$ cat config.mk
export PLATFORM = ihp-sg13g2
export DESIGN_NAME = req_debouncer
export DESIGN_NICKNAME = d
export VERILOG_FILES = /design/src/rtl/req_debouncer_pkg.sv /design/src/rtl/req_debouncer_channel.sv /design/src/rtl/req_debouncer.sv
export SDC_FILE = /design/constraint.sdc
export NUM_CORES = 1
export LEC_CHECK = 0
export BUFFER_PORTS_ARGS = -buffer_cell sg13g2_buf_4
export CORE_ASPECT_RATIO = 1.25
export CORE_UTILIZATION = 50
export CTS_BUF_LIST = sg13g2_buf_4
export DETAILED_ROUTE_END_ITERATION = 7
export GPL_TIMING_DRIVEN = 0
export PLACE_DENSITY = 0.75
export SLEW_MARGIN = 20
export SYNTH_ARGS = -nofsm -noshare
export SYNTH_HDL_FRONTEND = slang
export SYNTH_SLANG_ARGS = --single-unit
$ cat constraint.sdc
create_clock -name clk -period 1.8 [get_ports clk]
set_clock_uncertainty 0.05 [all_clocks]
set_input_delay 0 -clock clk [delete_from_list [all_inputs] [get_ports clk]]
set_output_delay 0 -clock clk [all_outputs]
set_load 0.005 [all_outputs]
$ cat src/rtl/req_debouncer_pkg.sv
// Shared constants and types for the request input conditioner and its consumers.
package req_debouncer_pkg;

    localparam int DEF_SYNC_STAGES = 2;
    localparam int DEF_DB_CYCLES   = 16;
    localparam int DEF_PRESCALE    = 1000;

    typedef enum logic [1:0] {
        EDGE_NONE = 2'd0,
        EDGE_RISE = 2'd1,
        EDGE_FALL = 2'd2
    } edge_kind_t;

    // Bits needed to hold values 0..n.
    function automatic int cnt_width(input int n);
        return $clog2(n + 1);
    endfunction

endpackage

$ cat src/rtl/req_debouncer_channel.sv
// One debounced bit: synchroniser chain, stability counter, clean level and edge strobes.
module req_debouncer_channel
    import req_debouncer_pkg::*;
#(
    parameter int SYNC_STAGES = DEF_SYNC_STAGES,
    parameter int DB_CYCLES   = DEF_DB_CYCLES,
    parameter int CNT_W       = cnt_width(DB_CYCLES)
) (
    input  logic clk,
    input  logic rst,
    input  logic din,
    input  logic adv,
    output logic dout,
    output logic rise,
    output logic fall,
    output logic accept
);

    logic [SYNC_STAGES-1:0] sync;
    logic                   s;
    logic [CNT_W-1:0]       cnt;
    edge_kind_t             kind;

    assign s = sync[SYNC_STAGES-1];

    always_ff @(posedge clk or posedge rst) begin
        if (rst) begin
            sync <= '0;
        end else begin
            sync <= {sync[SYNC_STAGES-2:0], din};
        end
    end

    // The new level is accepted on the advance that would complete DB_CYCLES differing advances.
    always_comb begin
        accept = 1'b0;
        kind   = EDGE_NONE;
        if (adv && (s != dout) && (cnt == CNT_W'(DB_CYCLES - 1))) begin
            accept = 1'b1;
            kind   = s ? EDGE_RISE : EDGE_FALL;
        end
    end

    always_ff @(posedge clk or posedge rst) begin
        if (rst) begin
            cnt  <= '0;
            dout <= 1'b0;
            rise <= 1'b0;
            fall <= 1'b0;
        end else begin
            rise <= (kind == EDGE_RISE);
            fall <= (kind == EDGE_FALL);
            if (adv) begin
                if ((s == dout) || accept) begin
                    cnt <= '0;
                end else begin
                    cnt <= cnt + CNT_W'(1);
                end
                if (accept) begin
                    dout <= s;
                end
            end
        end
    end

endmodule

$ cat src/rtl/req_debouncer.sv
// Multi-channel request debouncer with a shared any_change flag.
// Build option REQ_DEBOUNCER_PRESCALE_EN slows the stability counters with a shared prescaler tick.
module req_debouncer
    import req_debouncer_pkg::*;
#(
    parameter int N_CH        = 4,
    parameter int SYNC_STAGES = DEF_SYNC_STAGES,
    parameter int DB_CYCLES   = DEF_DB_CYCLES
`ifdef REQ_DEBOUNCER_PRESCALE_EN
    ,
    parameter int PRESCALE    = DEF_PRESCALE
`endif
) (
    input  logic            clk,
    input  logic            rst,
    input  logic [N_CH-1:0] din,
    output logic [N_CH-1:0] dout,
    output logic [N_CH-1:0] rise,
    output logic [N_CH-1:0] fall,
    output logic            any_change
);

    localparam int CNT_W = cnt_width(DB_CYCLES);

    logic            adv;
    logic [N_CH-1:0] accept;

`ifdef REQ_DEBOUNCER_PRESCALE_EN
    localparam int PS_W = cnt_width(PRESCALE);

    logic [PS_W-1:0] pre;

    assign adv = (pre == PS_W'(PRESCALE - 1));

    always_ff @(posedge clk or posedge rst) begin
        if (rst) begin
            pre <= '0;
        end else if (adv) begin
            pre <= '0;
        end else begin
            pre <= pre + PS_W'(1);
        end
    end
`else
    assign adv = 1'b1;
`endif

    for (genvar i = 0; i < N_CH; i++) begin : g_ch
        req_debouncer_channel #(
            .SYNC_STAGES (SYNC_STAGES),
            .DB_CYCLES   (DB_CYCLES),
            .CNT_W       (CNT_W)
        ) u_ch (
            .clk    (clk),
            .rst    (rst),
            .din    (din[i]),
            .adv    (adv),
            .dout   (dout[i]),
            .rise   (rise[i]),
            .fall   (fall[i]),
            .accept (accept[i])
        );
    end

    // Registered from the same accept terms as the strobes so it lines up with them.
    always_ff @(posedge clk or posedge rst) begin
        if (rst) begin
            any_change <= 1'b0;
        end else begin
            any_change <= |accept;
        end
    end

endmodule
# == After elaboration in Yosys (flattened, before gate mapping) ==
# Cells that the tools add are included.
# classes
add_sub_neg,4
multipliers,0
n_div,0
order_cmp,0
eq_ne,20
shifts,0
muxes,16
bitwise_logic,0
n_reduce_logical,9
# ops
operator,count
$add 5x1->5 const B,4
$eq 5x4->1 const B,4
$mux 5,4
$mux 2,8
$eq 2x1->1 const B,4
$eq 2x2->1 const B,4
$eq 1x1->1,4
$logic_and 1x1->1,4
$logic_or 1x1->1,4
$mux 1,4
$ne 1x1->1,4
$reduce_or 4->1,1
# word_totals
ff_bits,41
latchBits,0
ram_bits,0
rom_bits,0
in_bits,6
output_inout_bits,13
wordCells,70
memories,0

# == Longest topological paths before layout ==
# depth
word_depth,5
mapped_depth,3
depth_no_buf,3

# == Modules after synthesis ==
# Synthesis repeated with hierarchy kept, for this count alone.
# hier_totals
hier_cells,160
hier_area_um2,3222.4
# modules_own_cells
module,instances,cells_per_inst,area_per_inst_um2,seq_area_each_um2
req_debouncer_channel (g_ch[1].u_ch ...),3,39,787.4,489.9
req_debouncer_channel (g_ch[0].u_ch),1,39,783.8,489.9
req_debouncer,1,4,76.2,49.0

# == Least setup slack after synthesis ==
# OpenSTA, ideal clock, no wires.
# synth_timing
kind,flip-flop to flip-flop
startpoint,register g_ch[0].u_ch.sync[1]
endpoint,register g_ch[0].u_ch.dout
setup_time_ns,0.123
t_arrival_ns,0.702
required_ns,1.627
setup_slack_ns,0.925
path_stages_with_launch,4
n_path_buf,0
synth_period_minus_slack_ns,0.875
cell_sequence,dfrbpq_1 xnor2_1 nor3_2 mux2_2
# synth_between
elab_chain_cells,3
# synth_rtl
element,line,text
start: declaration,req_debouncer_channel.sv:19,logic [SYNC_STAGES-1:0] sync;
start signal: assignment,req_debouncer_channel.sv:30,"sync <= {sync[SYNC_STAGES-2:0], din};"
$ne 1x1->1,req_debouncer_channel.sv:38,if (adv && (s != dout) && (cnt == CNT_W'(DB_CYCLES - 1))) begin
$logic_and 1x1->1,req_debouncer_channel.sv:38,
$mux 1,req_debouncer_channel.sv:38,
end signal: assignment,req_debouncer_channel.sv:60,dout <= s;
end: declaration,req_debouncer_channel.sv:13,"output logic dout,"
# Parallel ways exist; a longest one is shown, timed or not.
# A chain may end at the register's enable or synchronous reset.

# == Worst setup path after layout ==
# layout_timing
startpoint,register g_ch[2].u_ch.sync[1]
endpoint,register g_ch[2].u_ch.dout
# layout_between
elab_chain_cells,3
# layout_rtl
element,line
start: declaration,req_debouncer_channel.sv:19
start signal: assignment,req_debouncer_channel.sv:30
$ne 1x1->1,req_debouncer_channel.sv:38
$logic_and 1x1->1,req_debouncer_channel.sv:38
$mux 1,req_debouncer_channel.sv:38
end signal: assignment,req_debouncer_channel.sv:60
end: declaration,req_debouncer_channel.sv:13
# Parallel ways exist; a longest one is shown, timed or not.

==> flow_summary_export.csv <==
group,metric,value,unit
setup_path,end_kind,"register",
layout,area_growth,19.1,%
grt,grt.overflow.total,0,
clocking,cts_root_buf,"buf_4",
synthesis,ys_seq_area_share,70.4,%
detailed_routing,wl_per_cell,21.5,um
sta,hold_viol_final,0,
setup_path,rrSetupSlack,820,ps
grt,use_metal2,13.3,%
sta,drv_fanout,0,
sta,tightest_slew,250,ps
grt,use_metal3,7.03,%
pwr,p_switching,0.240,mW
place,dp_hpwl,2680,um
pwr,comb_power_share,3.0,%
sta,slew-limit-headroom,90.0,%
grt,metal4_usage,0,%
floorplan,initial_core_util,53.5,%
layout,drive_above_1_share,19.0,%
detailed_routing,antenna_left,0,
place,pre_cts_slack,817,ps
sta,fin_crit_sh,54.6,%
grt,antenna_found_initial,0,
floorplan,nWellTaps,0,
flow_run,maxCapViolCount,0,
synthesis,syn-num-nets,129,
setup_path,path_class,"register to register",
pwr,vdd_drop_max,3.24,mV
pwr,p_int,1.48,mW
grt,grt_most_used_layer,"Metal2",
layout,nFillCells,246,
detailed_routing,wl,3610,um
sta,period_needed,982,ps
detailed_routing,dr.pass1.iters,4,
pwr,swShare,14.0,%
setup_path,required,1850,ps
synthesis,yosysTopAreaCellShare,70.4,%
pwr,p_clk_share,22.8,%
layout,insertedDiodeCount,0,
synthesis,avgSynthCellArea,23.2,um^2
place,port_buffers,18,
clocking,htreeDepth,3,
floorplan,rows,21,
sta,setup_viol_count_final,0,
pwr,p_leak,144,nW
detailed_routing,drcViolationCount,0,
floorplan,coreArea,5330,um^2
pwr,power_density,505,nW/um^2
outcome,outcome,"completed",
hold_path,hold_class,"input pin to asynchronous set/reset pin",
sta,setup_ws,818,ps
synthesis,ys_seq_elements,41,
clocking,cts_tree,"done",
detailed_routing,viasPerCell,5.43,
clocking,post_cts_resized,0,
setup_path,startpoint_type,"register",
floorplan,fp.dieH,119,um
floorplan,ios,19,
synthesis,yosysTopAreaCell,"dfrbpq_1",
detailed_routing,via_count,912,
floorplan,die-area,12300,um^2
sta,maxSlewViolCount,0,
synthesis,netlist_top_cells_area,"dfrbpq_1 (70%), nor2_1 (4.3%), xnor2_1 (4.1%), xor2_1 (4.1%), buf_1 (3.1%)",
detailed_routing,drt_iter0_drc,23,
setup_path,critPathMaxFanout,6,
clocking,cts_buffer_depth,2,
pwr,p_seq_share,74.2,%
floorplan,die_w,103,um
place,gp_congestion,0.475,
synthesis,ys_warn_count,1,
pwr,power.total,1.72,mW
clocking,insertion_delay,210,ps
clocking,postCtsSetupRepairBufs,0,
grt,grt_max_degree,9,
sta,grt_setup_unrepaired,"no",
grt,grt_first_pass_wirelength,6380,um
grt,first_global_vias,1036,
synthesis,syn_inst,123,
clocking,clkTransAtPathRegs,40,ps
clocking,cts_num_sinks,41,
setup_path,arrival,1030,ps
synthesis,synthDistinctLibCells,15,
sta,max_freq,1020,MHz
layout,layout.nets,169,
grt,grtUsageTotal,4.85,%
sta,setup_tns,0,ps
clocking,cts_made_buffers,9,
synthesis,syn_area,2850,um^2
clocking,hold_buffers,4,
[cell families (layout without fill, tap and decap cells)]
logic type	after synthesis	after routing	share of synthesized area [%]
XOR/XNOR	16	16	8.14
multiplexers	4	4	2.61
flip-flops	41	41	70.4
buffers and inverters	13	58	3.24
AND/OR/NAND/NOR	49	49	15.6
[placed cells by master, fill, tap and decap left out, types with 4 or more instances in the layout]
master	instances
and2_1	7
buf_1	19
buf_4	27
dfrbpq_1	41
dlygate4sd3_1	4
inv_1	8
nand2_1	5
nand3_1	4
nand4_1	4
nor2_1	17
nor2b_1	7
nor3_2	4
xnor2_1	8
xor2_1	8
[critical path, cell delays in order, from the launching register on]
cell      delay [ps]
dfrbpq_1         210
xnor2_1          210
nor3_2           200
mux2_1           200
[worst paths after layout]
kind / start / end / cells past startpoint
setup / recovery: g_ch[2].u_ch.sync[1]$_DFF_PP0_ / g_ch[2].u_ch.dout$_DFFE_PP0P_ / 3
hold / removal: rst / g_ch[3].u_ch.rise$_DFF_PP0_ / 3
setup reg to reg: g_ch[2].u_ch.sync[1]$_DFF_PP0_ / g_ch[2].u_ch.dout$_DFFE_PP0P_ / 3
hold reg to reg: g_ch[3].u_ch.sync[0]$_DFF_PP0_ / g_ch[3].u_ch.sync[1]$_DFF_PP0_ / 0
max in group asynchronous: rst / g_ch[2].u_ch.cnt[4]$_DFF_PP0_ / 4
min in group clk: g_ch[3].u_ch.sync[0]$_DFF_PP0_ / g_ch[3].u_ch.sync[1]$_DFF_PP0_ / 0
[per-stage QoR]
stage	utilization (%)	hold slack (ps)	area (um^2)	std cells
floorplan	-	-17.8	2850	123
global route	63.7	83.4	3400	168
finish	63.7	70.5	3400	168
detailed placement	59.4	41.8	3170	148
CTS	63.7	70.3	3400	168
global placement	58.4	41.7	3120	141
[routing by layer]
| layer | share of wire [%] | wire length, um | up-vias |
|---|---|---|---|
| Metal5 | 0.36 | 13 | - |
| Metal4 | 2.6 | 93 | 3 |
| Metal3 | 44 | 1580 | 9 |
| Metal2 | 53 | 1930 | 390 |
| Metal1 | - | - | 510 |
[state kept, by name, indices dropped and copies added, names as in the netlist]
signal          cells
g_ch.u_ch.rise      4
g_ch.u_ch.dout      4
g_ch.u_ch.cnt      20
any_change          1
g_ch.u_ch.fall      4
g_ch.u_ch.sync      8
[synthesized netlist by cell type]
cell type,count
nor2b_1,7
nor3_2,4
xnor2_1,8
mux2_1,3
xor2_1,8
buf_1,12
nand3_1,4
and2_1,7
nand2_1,5
or4_1,1
nor2_1,17
dfrbpq_1,41
inv_1,1
mux2_2,1
nand4_1,4
[cell type report]
cell class | instances | area [um^2] | area share, %
timing repair buffer | 29 | 377 | 11.1
multi-input combinational | 69 | 753 | 22.1
sequential | 41 | 2010 | 59.1
buffer | 12 | 87.1 | 2.56
inverter | 1 | 5.44 | 0.160
clock inverter | 7 | 38.1 | 1.12
clock buffer | 9 | 131 | 3.84
[power groups by stage]
stage	Sequential (mW)	Combinational (mW)	Clock, mW
2_1_floorplan	1.29	0.0301	0
3_3_place_gp	1.29	0.0398	0
3_5_place_dp	1.29	0.0466	0
4_1_cts	1.27	0.0527	0.402
5_1_grt	1.28	0.0588	0.442
6_report	1.27	0.0518	0.391
(Power assumes the default switching activity.)
